===== src/rtl/axistream_unpack_keep.sv =====
// rtl/axistream_unpack_keep.sv - splits one wide keep-qualified beat into narrow words.
// Lanes whose keep bit is clear are skipped, and skipping them costs no cycles.
module axistream_unpack_keep #(
  parameter int DATA_WIDTH = 8,
  parameter int NUM_PACK   = 4,
  parameter bit BIG_ENDIAN = 1'b0
) (
  input  logic                             clk,
  input  logic                             rst,
  input  logic                             src_tvalid,
  output logic                             src_tready,
  input  logic [DATA_WIDTH*NUM_PACK-1:0]   src_tdata,
  input  logic [NUM_PACK-1:0]              src_tkeep,
  input  logic                             src_tlast,
  output logic                             dest_tvalid,
  input  logic                             dest_tready,
  output logic [DATA_WIDTH-1:0]            dest_tdata,
  output logic                             dest_tlast
);

  logic [DATA_WIDTH*NUM_PACK-1:0] data_q, data_d;
  logic [NUM_PACK-1:0]            mask_q, mask_d;
  logic                           last_q, last_d;
  logic [NUM_PACK-1:0]            sel_oh;
  logic                           found;
  logic                           final_lane;
  logic                           src_hs;
  logic                           dest_hs;
  int                             lane;

  // Choose the first remaining lane in emission order, as a one-hot vector.
  always_comb begin
    sel_oh = '0;
    found  = 1'b0;
    lane   = 0;
    for (int k = 0; k < NUM_PACK; k++) begin
      lane = BIG_ENDIAN ? (NUM_PACK - 1 - k) : k;
      if (!found && mask_q[lane]) begin
        sel_oh[lane] = 1'b1;
        found        = 1'b1;
      end
    end
  end

  always_comb begin
    dest_tdata = '0;
    for (int i = 0; i < NUM_PACK; i++) begin
      if (sel_oh[i]) begin
        dest_tdata = data_q[i*DATA_WIDTH +: DATA_WIDTH];
      end
    end
  end

  assign final_lane  = (mask_q != '0) && ((mask_q & (mask_q - NUM_PACK'(1))) == '0);
  assign dest_tvalid = (mask_q != '0) && !rst;
  assign dest_tlast  = dest_tvalid && last_q && final_lane;
  assign src_tready  = !rst && ((mask_q == '0) || (dest_tvalid && dest_tready && final_lane));
  assign src_hs      = src_tvalid && src_tready;
  assign dest_hs     = dest_tvalid && dest_tready;

  // A new beat may land on the same edge that retires the final lane.
  always_comb begin
    data_d = data_q;
    mask_d = mask_q;
    last_d = last_q;
    if (src_hs) begin
      data_d = src_tdata;
      mask_d = src_tkeep;
      last_d = src_tlast && (src_tkeep != '0);
    end else if (dest_hs) begin
      mask_d = mask_q & ~sel_oh;
    end
  end

  always_ff @(posedge clk) begin
    if (rst) begin
      data_q <= '0;
      mask_q <= '0;
      last_q <= 1'b0;
    end else begin
      data_q <= data_d;
      mask_q <= mask_d;
      last_q <= last_d;
    end
  end

endmodule


===== config.mk =====
export PLATFORM = asap7
export DESIGN_NAME = axistream_unpack_keep
export DESIGN_NICKNAME = d
export VERILOG_FILES = /design/src/rtl/axistream_unpack_keep.sv
export SDC_FILE = /design/constraint.sdc
export NUM_CORES = 1
export LEC_CHECK = 0
export BUFFER_PORTS_ARGS = -buffer_cell BUFx2_ASAP7_75t_R
export CAP_MARGIN = 20
export CORE_MARGIN = 0.75
export CORE_UTILIZATION = 54
export CORNER = TC
export CTS_CLUSTER_DIAMETER = 30
export DETAILED_ROUTE_END_ITERATION = 8
export PLACE_DENSITY = 0.81
export SKIP_CTS_REPAIR_TIMING = 1
export SYNTH_ARGS = -nofsm -noshare
export SYNTH_HDL_FRONTEND = slang
export SYNTH_SLANG_ARGS = --single-unit
export TNS_END_PERCENT = 50

===== constraint.sdc =====
# times in ps, capacitances in fF
create_clock -name clk -period 260 [get_ports clk]
set_input_delay 26 -clock clk [delete_from_list [all_inputs] [get_ports clk]]
set_output_delay 26 -clock clk [all_outputs]
set_load 2 [all_outputs]

# Word-level counts from Yosys, hierarchy flattened
# Index checks and enable logic that the tools add are counted.
# word_totals
out_inout_bits	11
latchBits	0
register_bits	37
word_cells	41
mem_bits_ro	0
mem_bits_rw	0
mem_count	0
# op_classes
n_addsub	1
shifts	0
bitwise	3
n_eq_ne	0
n_reduce_logical	22
n_lt_le_gt_ge	0
muxes	12
div	0
mul	0
# ops
op	count
$mux 8	4
$logic_and 1x1->1	12
$and 4x4->4	2
$logic_not 4->1	2
$mux 4	2
$reduce_bool 4->1	2
$mux 1	6
$logic_not 1->1	4
$not 4->4	1
$sub 4x1->4 const B	1
$reduce_bool 2->1	1
$logic_or 1x1->1	1

# Logic depth before layout (Yosys ltp)
# Gate-level depths: netlist of run 1.
# logic_depth
ltp_word	14
depth_mapped	7
ltp_nobuf	4

# Least setup slack after synthesis of run 1
# No wires, ideal clock.
# synth_timing
kind	register to register
startpoint	register mask_q[3]
endpoint	register data_q[17]
synth_period_minus_slack_ps	233.9
required_time_ps	242.2
n_path_buf	3
slack_ps	26.1
setup_time_ps	17.8
arrival_time_ps	216.1
path_stages_with_launch	8
path_cell_list	DFFHQNx1 > BUFx6f > AND4x1 > AOI211x1 > BUFx6f > BUFx3 > OAI22x1 > OA21x2
# synth_via
elab_chain_len	8
# synth_rtl
item	line	rtl
start: declaration	22	logic [NUM_PACK-1:0] mask_q, mask_d;
start signal: assignment	82	mask_q <= mask_d;
$sub 4x1->4	54	assign final_lane = (mask_q != '0) && ((mask_q & (mask_q - NUM_PACK'(1))) == '0);
$and 4x4->4	54	
$logic_not 4->1	54	
$logic_and 1x1->1	54	
$logic_and 1x1->1	57	assign src_tready = !rst && ((mask_q == '0) || (dest_tvalid && dest_tready && final_lane));
$logic_or 1x1->1 (*)	57	
$logic_and 1x1->1 (*)	57	
$logic_and 1x1->1 (*)	58	assign src_hs = src_tvalid && src_tready;
end signal: assignment	81	data_q <= data_d;
end: declaration	21	logic [DATA_WIDTH*NUM_PACK-1:0] data_q, data_d;
# Every way passes the cells marked *; elsewhere a longest branch is shown, timed or not.
# A chain may end at the register's enable or synchronous reset.

# Final worst setup path of run 1
# layout_timing
startpoint	register mask_q[2]
endpoint	output dest_tdata[4]
# layout_via
elab_chain_len	6
# layout_rtl
item	line	rtl
$logic_and 1x1->1 (*)	38	if (!found && mask_q[lane]) begin
$mux 1	38	
$logic_not 1->1	38	
$logic_and 1x1->1	38	
$mux 1	38	
$mux 8 (*)	48	if (sel_oh[i]) begin
end: declaration	17	output logic [DATA_WIDTH-1:0] dest_tdata,
# Marks and branches as above.

==> impl_metrics.sql, run 1 <==
INSERT INTO impl_metrics (metric_group, metric, value, unit) VALUES
('die', 'die_width', '8.75', 'um'),
('timing', 'timing.setup.tns', '-298', 'ps'),
('timing', 'setup_repair_after_global_routing_missed_its_margin', 'true', ''),
('min_path', 'min_from', 'src_tlast', ''),
('run_status', 'outcome', 'complete, but fails checks', ''),
('clock_network', 'ctsLongestPathBuffers', '2', ''),
('route', 'number_of_optimization_iterations_in_the_first_detailed_route_pass', '4', ''),
('synthesis', 'synth_seq_cells', '37', ''),
('place', 'finalWeightedCongestion', '0.529', ''),
('cells_and_area', 'final_core_util', '76.7', '%'),
('timing', 'timing.final.crit_share', '112', '%'),
('timing', 'max_freq', '3450', 'MHz'),
('worst_setup_path', 'reg2reg_from', 'mask_q[3]', ''),
('worst_setup_path', 'critical_path_peak_fanout', '8', ''),
('synthesis', 'synthAdderAreaFrac', '0.463', '%'),
('run_status', 'violated_checks', 'negative setup slack', ''),
('route', 'detailedRoute.firstIterationViolations', '58', ''),
('cells_and_area', 'drive_above_1_share', '57.6', '%'),
('cells_and_area', 'layout-area-overhead-vs-synth', '37.4', '%'),
('route', 'ant_nets', '0', ''),
('worst_setup_path', 'critical_path_class', 'flip-flop to output pin', ''),
('synthesis', 'postSynthCellCount', '197', ''),
('die', 'num_io_pins', '52', ''),
('power', 'power_density', '16500', 'nW/um^2'),
('clock_network', 'cts.htree.levels', '2', ''),
('route', 'drt_wl_total', '625', 'um'),
('min_path', 'hold_path.class', 'primary input to flip-flop', ''),
('timing', 'setup-violations-final', '11', ''),
('place', 'io_buffer_count', '51', ''),
('timing', 'timing.clock.skew', '4.88', 'ps'),
('cells_and_area', 'instances_no_fill', '349', ''),
('worst_setup_path', 'r2r.worst_path.cells', '7', ''),
('synthesis', 'post_synth_num_cell_types', '24', ''),
('worst_setup_path', 'r2r_end', 'data_q[17]', ''),
('clock_network', 'root_buffer', 'BUFx2', ''),
('synthesis', 'synth_area', '28.4', 'um^2'),
('run', 'max-cap-violations', '0', ''),
('die', 'start_util', '55.8', '%'),
('route', 'via_per_inst', '6.79', ''),
('cells_and_area', 'antenna_cells', '0', ''),
('route', 'wl_m2', '231', 'um'),
('synthesis', 'ys.warnings.count', '1', ''),
('worst_setup_path', 'cp-end-kind', 'output pin', ''),
('synthesis', 'synthSimpleGateAreaFrac', '10.0', '%'),
('clock_network', 'clock_tree_from_tritoncts', 'done', ''),
('global_routing', 'global_route_usage_over_all_layers', '8.99', '%'),
('synthesis', 'synth.yosys.seq_area_share', '38.0', '%'),
('min_path', 'hold-path-endpoint', 'last_q', ''),
('synthesis', 'syn_area_per_cell', '0.144', 'um^2'),
('route', 'detail_route.drc_violations', '0', ''),
('worst_setup_path', 'cp.arrival', '264', 'ps'),
('min_path', 'hold_path_stages', '3', ''),
('place', 'placed_cells_incl_taps', '293', ''),
('global_routing', 'grt_first_pass_wirelength', '888', 'um'),
('worst_setup_path', 'worstSetupStartpointType', 'flip-flop', ''),
('timing', 'worst-slew-pin-transition', '85.9', 'ps'),
('global_routing', 'grt_start_max_net_pins', '33', ''),
('timing', 'hold_viol', '0', ''),
('synthesis', 'syn_nets', '238', ''),
('timing', 'final_critical_path_setup_slack', '-30.2', 'ps'),
('cells_and_area', 'finish.net_count', '337', ''),
('timing', 'max_transition_viols_final', '0', ''),
('timing', 'period_minus_slack', '290', 'ps'),
('clock_network', 'cts_sinks', '37', ''),
('clock_network', 'worst_skew_pair.late_latency', '54', 'ps'),
('route', 'route.vias.total', '2371', ''),
('global_routing', 'grt_pass1_vias', '2024', ''),
('route', 'm4_wirelength', '55', 'um'),
('route', 'routed-wl-m3', '314', 'um'),
('die', 'dieArea', '76.5', 'um^2'),
('cells_and_area', 'fillCellCount', '219', '');
stage by stage:
| stage | total power [mW] | hold WS, ps | setup slack [ps] | area [um^2] |
|---|---|---|---|---|
| 4_1_cts | 0.595 | -12.2 | -46.3 | 34.2 |
| 6_report | 0.644 | 4.85 | -30.2 | 39.0 |
| 3_5_place_dp | 0.452 | 53.0 | 9.14 | 33.0 |
| 2_1_floorplan | 0.416 | 33.0 | 26.1 | 28.4 |
| 3_3_place_gp | 0.450 | 53.0 | 11.8 | 33.0 |
| 5_1_grt | 0.661 | 2.19 | -39.8 | 39.0 |
report_power, final:
group | internal (mW) | total [mW] | leakage, nW | switching (mW)
logic | 0.141 | 0.249 | 25.1 | 0.109
registers | 0.217 | 0.247 | 8.54 | 0.0300
clock network | 0.0896 | 0.148 | 1.67 | 0.0587
total | 0.447 | 0.644 | 35.3 | 0.197
cell families (layout without fill, tap and decap cells):
group                    after synthesis  after routing
buffers and inverters                 36            135
flip-flops                            37             37
AO/OA/AOI/OAI                         92             92
adder cells (fa/ha/maj)                1              1
XOR/XNOR                               1              1
AND/OR/NAND/NOR                       30             31
flip-flops by register name (all words and copies together), names as in the netlist:
register and count:
data_q 32, mask_q 4, last_q 1
Yosys cell counts:
cell type | instances | area [um^2]
AO32x1 | 1 | 0.117
NOR2x1 | 16 | 1.40
AND4x1 | 4 | 0.408
OR2x2 | 1 | 0.0875
DFFHQNx1 | 37 | 10.8
AND3x1 | 1 | 0.0875
OR3x1 | 2 | 0.175
INVx1 | 14 | 0.612
AO221x1 | 10 | 1.46
BUFx6f | 6 | 0.875
AND2x2 | 3 | 0.262
BUFx2 | 12 | 0.875
NAND2x2 | 1 | 0.146
MAJx2 | 1 | 0.131
BUFx3 | 4 | 0.350
OR4x1 | 1 | 0.102
AO222x2 | 1 | 0.175
AO21x1 | 2 | 0.175
AOI211x1 | 1 | 0.175
XOR2x2 | 1 | 0.160
OA211x2 | 1 | 0.117
OA21x2 | 36 | 3.67
OAI22x1 | 40 | 5.83
OR2x6 | 1 | 0.175
per-layer routing:
layer / global-route usage [%] / up-vias
M7: 0 / -
M6: 0 / 0
M5: 3.27 / 0
M4: 3.01 / 32
M3: 17.1 / 154
M2: 20.6 / 1259
M1: - / 926
cells in the final DEF (no fill, tap or decap):
| cell type | count |
|---|---|
| BUFx3 | 20 |
| AND2x2 | 2 |
| BUFx12f | 3 |
| AO222x2 | 1 |
| DFFHQNx2 | 2 |
| AO32x1 | 1 |
| DFFHQNx1 | 35 |
| MAJx2 | 1 |
| BUFx6f | 7 |
| AND4x1 | 4 |
| XOR2x2 | 1 |
| INVx1 | 13 |
| BUFx24 | 1 |
| AO221x1 | 10 |
| NAND2x2 | 1 |
| NOR2x1 | 16 |
| OR4x1 | 1 |
| OA211x2 | 1 |
| OAI22x1 | 40 |
| OA21x2 | 36 |
| INVx2 | 1 |
| AO21x1 | 2 |
| OR3x1 | 2 |
| AOI211x1 | 1 |
| OR2x6 | 3 |
| AND2x4 | 1 |
| AND3x1 | 1 |
| BUFx10 | 2 |
| BUFx2 | 88 |
worst max-delay path by stage:
stage	endpoint	slack (ps)	cells past startpoint	startpoint
after global placement	data_q[6]	12	6	mask_q[3]
final	dest_tdata[4]	-30	5	mask_q[2]
after global routing	dest_tdata[6]	-40	5	mask_q[1]
after CTS	dest_tdata[6]	-46	5	mask_q[1]
after floorplan	data_q[17]	26	7	mask_q[3]
after detailed placement	data_q[30]	9	6	mask_q[3]
cell type report:
class                           count  area, um^2  area share (%)
Multi-Input combinational cell    125        15.2            39.0
Sequential cell                    37        10.8            27.8
Timing Repair Buffer              113        9.61            24.7
Tap cell                           52        1.52            3.89
Clock buffer                        8        1.21            3.11
Inverter                           14       0.627            1.61
critical path, stage by stage, from the launching register on:
cell,delay (ps)
DFFHQNx2,80
BUFx3,29
AND3x1,21
AND2x4,26
AO221x1,31
BUFx2,22
Power figures use the tool's default switching activity.
==> inputs of run 2 (changes only) <==
Settings changed: REMOVE_ABC_BUFFERS set to 1.
==> run 2 against run 1 <==
- the flow still finishes with violations (negative setup slack)
- final area down 3.3%
- setup slack better by 2.6 ps
- clock power down 26%
- worst hold slack better by 1.7 ps
- total power down 9.2%
- non-clock buffer count down 4
- die area unchanged
- critical path depth unchanged
- register-to-register slack worse by 7 ps
- wire length down 7.7%
- fmax up 0.90%
- via count down 3.2%
- critical path type unchanged
- largest power group is now registers
==> impl_metrics.sql, run 2 (synthesis results as in run 1) <==
INSERT INTO impl_metrics (metric_group, metric, value, unit) VALUES
('worst_setup_path', 'regToRegSetupSlack', '-2', 'ps'),
('route', 'ant_nets', '0', ''),
('die', 'rows', '26', ''),
('timing', 'max_freq', '3480', 'MHz'),
('worst_setup_path', 'cp-end-kind', 'output pin', ''),
('timing', 'period_minus_slack', '288', 'ps'),
('route', 'number_of_optimization_iterations_in_the_first_detailed_route_pass', '4', ''),
('clock_network', 'cts_sinks', '37', ''),
('die', 'coreArea', '50.8', 'um^2'),
('run_status', 'violated_checks', 'negative setup slack', ''),
('place', 'io_buffer_count', '51', ''),
('cells_and_area', 'final_common_cell', 'BUFx2', ''),
('clock_network', 'cts_buffers', '5', ''),
('cells_and_area', 'instances_no_fill', '344', ''),
('run', 'max-cap-violations', '0', ''),
('global_routing', 'grt_pass1_vias', '2103', ''),
('die', 'start_util', '55.8', '%'),
('die', 'num_io_pins', '52', ''),
('clock_network', 'clock_tree_from_tritoncts', 'done', ''),
('timing', 'max_transition_viols_final', '0', ''),
('min_path', 'hold_path.class', 'primary input to flip-flop', ''),
('cells_and_area', 'finish.net_count', '332', ''),
('timing', 'timing.clock.skew', '4.45', 'ps'),
('route', 'drt_wl_total', '577', 'um'),
('clock_network', 'cts.htree.levels', '2', ''),
('timing', 'final_critical_path_setup_slack', '-27.6', 'ps'),
('worst_setup_path', 'cp.arrival', '262', 'ps'),
('global_routing', 'global_route_usage_over_all_layers', '9.03', '%'),
('route', 'detail_route.drc_violations', '0', ''),
('die', 'dieArea', '76.5', 'um^2'),
('cells_and_area', 'regMostFlops', 'data_q', ''),
('die', 'die_height', '8.75', 'um'),
('cells_and_area', 'final_core_util', '74.1', '%'),
('worst_setup_path', 'worstSetupStartpointType', 'flip-flop', ''),
('clock_network', 'clk_pin_slew_worst_paths', '35', 'ps'),
('cells_and_area', 'layout-area-overhead-vs-synth', '32.8', '%'),
('timing', 'worst-slew-pin-transition', '119', 'ps'),
('timing', 'setup-violations-final', '14', ''),
('cells_and_area', 'fillCellCount', '258', ''),
('clock_network', 'ctsLongestPathBuffers', '2', ''),
('worst_setup_path', 'critical_path_peak_fanout', '8', ''),
('cells_and_area', 'drive_above_1_share', '56.2', '%'),
('route', 'detailedRoute.firstIterationViolations', '35', ''),
('worst_setup_path', 'critical_path_class', 'flip-flop to output pin', ''),
('run_status', 'outcome', 'complete, but fails checks', ''),
('timing', 'timing.final.crit_share', '111', '%'),
('place', 'placed_cells_incl_taps', '294', ''),
('place', 'post-dp-hpwl', '392', 'um'),
('cells_and_area', 'antenna_cells', '0', ''),
('place', 'finalWeightedCongestion', '0.534', ''),
('timing', 'setup_repair_after_global_routing_missed_its_margin', 'true', ''),
('power', 'peakVddDrop', '3980', 'uV'),
('timing', 'hold_viol', '0', ''),
('cells_and_area', 'largest_reg_flops', '32', ''),
('clock_network', 'root_buffer', 'BUFx2', ''),
('global_routing', 'overflow', '0', ''),
('route', 'detail_route.wl_per_cell', '1.68', 'um'),
('power', 'power_density', '15500', 'nW/um^2'),
('global_routing', 'grt_first_pass_wirelength', '894', 'um'),
('clock_network', 'worst_skew_pair.late_latency', '52', 'ps'),
('timing', 'slew_headroom', '62.8', '%'),
('route', 'route.vias.total', '2294', ''),
('timing', 'whs', '6.55', 'ps'),
('cells_and_area', 'largest_registers_in_the_final_layout', 'data_q (32), mask_q (4), last_q (1)', ''),
('die', 'die_width', '8.75', 'um'),
('cells_and_area', 'final_cell_mix', 'BUFx2, OAI22x1, OA21x2, DFFHQNx1', ''),
('power', 'power.leakage', '32.7', 'nW'),
('route', 'via_per_inst', '6.67', ''),
('worst_setup_path', 'cp_data_required_time', '234', 'ps'),
('global_routing', 'grt_start_max_net_pins', '41', '');
[run 2: cell types whose count changed in the layout (fill, tap and decap cells not counted), sizes merged]
cell  change
BUF       -4
OR2       -1
[run 2: metrics by stage]
| step | TNS [ps] | worst slack (ps) | power [mW] | area [um^2] |
|---|---|---|---|---|
| 2_1_floorplan | -9457 | -251 | 0.395 | 26.3 |
| 3_3_place_gp | 0 | 18.8 | 0.452 | 33.2 |
| 3_5_place_dp | 0 | 13.2 | 0.454 | 33.2 |
| 4_1_cts | -385 | -43.8 | 0.558 | 34.1 |
| 5_1_grt | -423 | -38.0 | 0.603 | 37.7 |
| 6_report | -255 | -27.6 | 0.585 | 37.7 |
[run 2: area by class of cell]
cell class	count	area [um^2]	area share (%)
Multi-Input combinational cell	124	15.0	39.8
Sequential cell	37	10.8	28.7
Timing Repair Buffer	109	8.88	23.6
Tap cell	52	1.52	4.03
Clock buffer	8	0.846	2.25
Inverter	14	0.612	1.63
[run 2: metal layers]
| layer | vias to the layer above | routed length [um] | share of wire, % | GRT usage, % |
|---|---|---|---|---|
| M7 | - | 0 | 0 | 0 |
| M5 | 0 | 32 | 5.5 | 3.49 |
| M3 | 128 | 291 | 50 | 18.5 |
| M2 | 1214 | 207 | 36 | 18.7 |
| M1 | 915 | - | - | - |
| M4 | 37 | 46 | 8.0 | 3.22 |
| M6 | 0 | 0 | 0 | 0 |
[run 2: worst paths after layout]
| check | from | endpoint | depth (start not counted) |
|---|---|---|---|
| max | mask_q[1] | dest_tdata[7] | 5 |
| min | src_tdata[26] | data_q[26] | 3 |
| max reg2reg | mask_q[2] | data_q[24] | 8 |
| min reg2reg | data_q[31] | data_q[31] | 2 |
[run 2: worst max-delay path: stages, from the launching register on]
cell	delay, ps
DFFHQNx2	78
INVx1	27
OR2x6	34
OAI22x1	13
AO221x1	31
BUFx2	23
[run 2: power breakdown]
| group | total (mW) | internal (mW) | switching [mW] |
|---|---|---|---|
| registers | 0.245 | 0.217 | 0.0283 |
| clock network | 0.110 | 0.0554 | 0.0548 |
| logic | 0.230 | 0.127 | 0.104 |
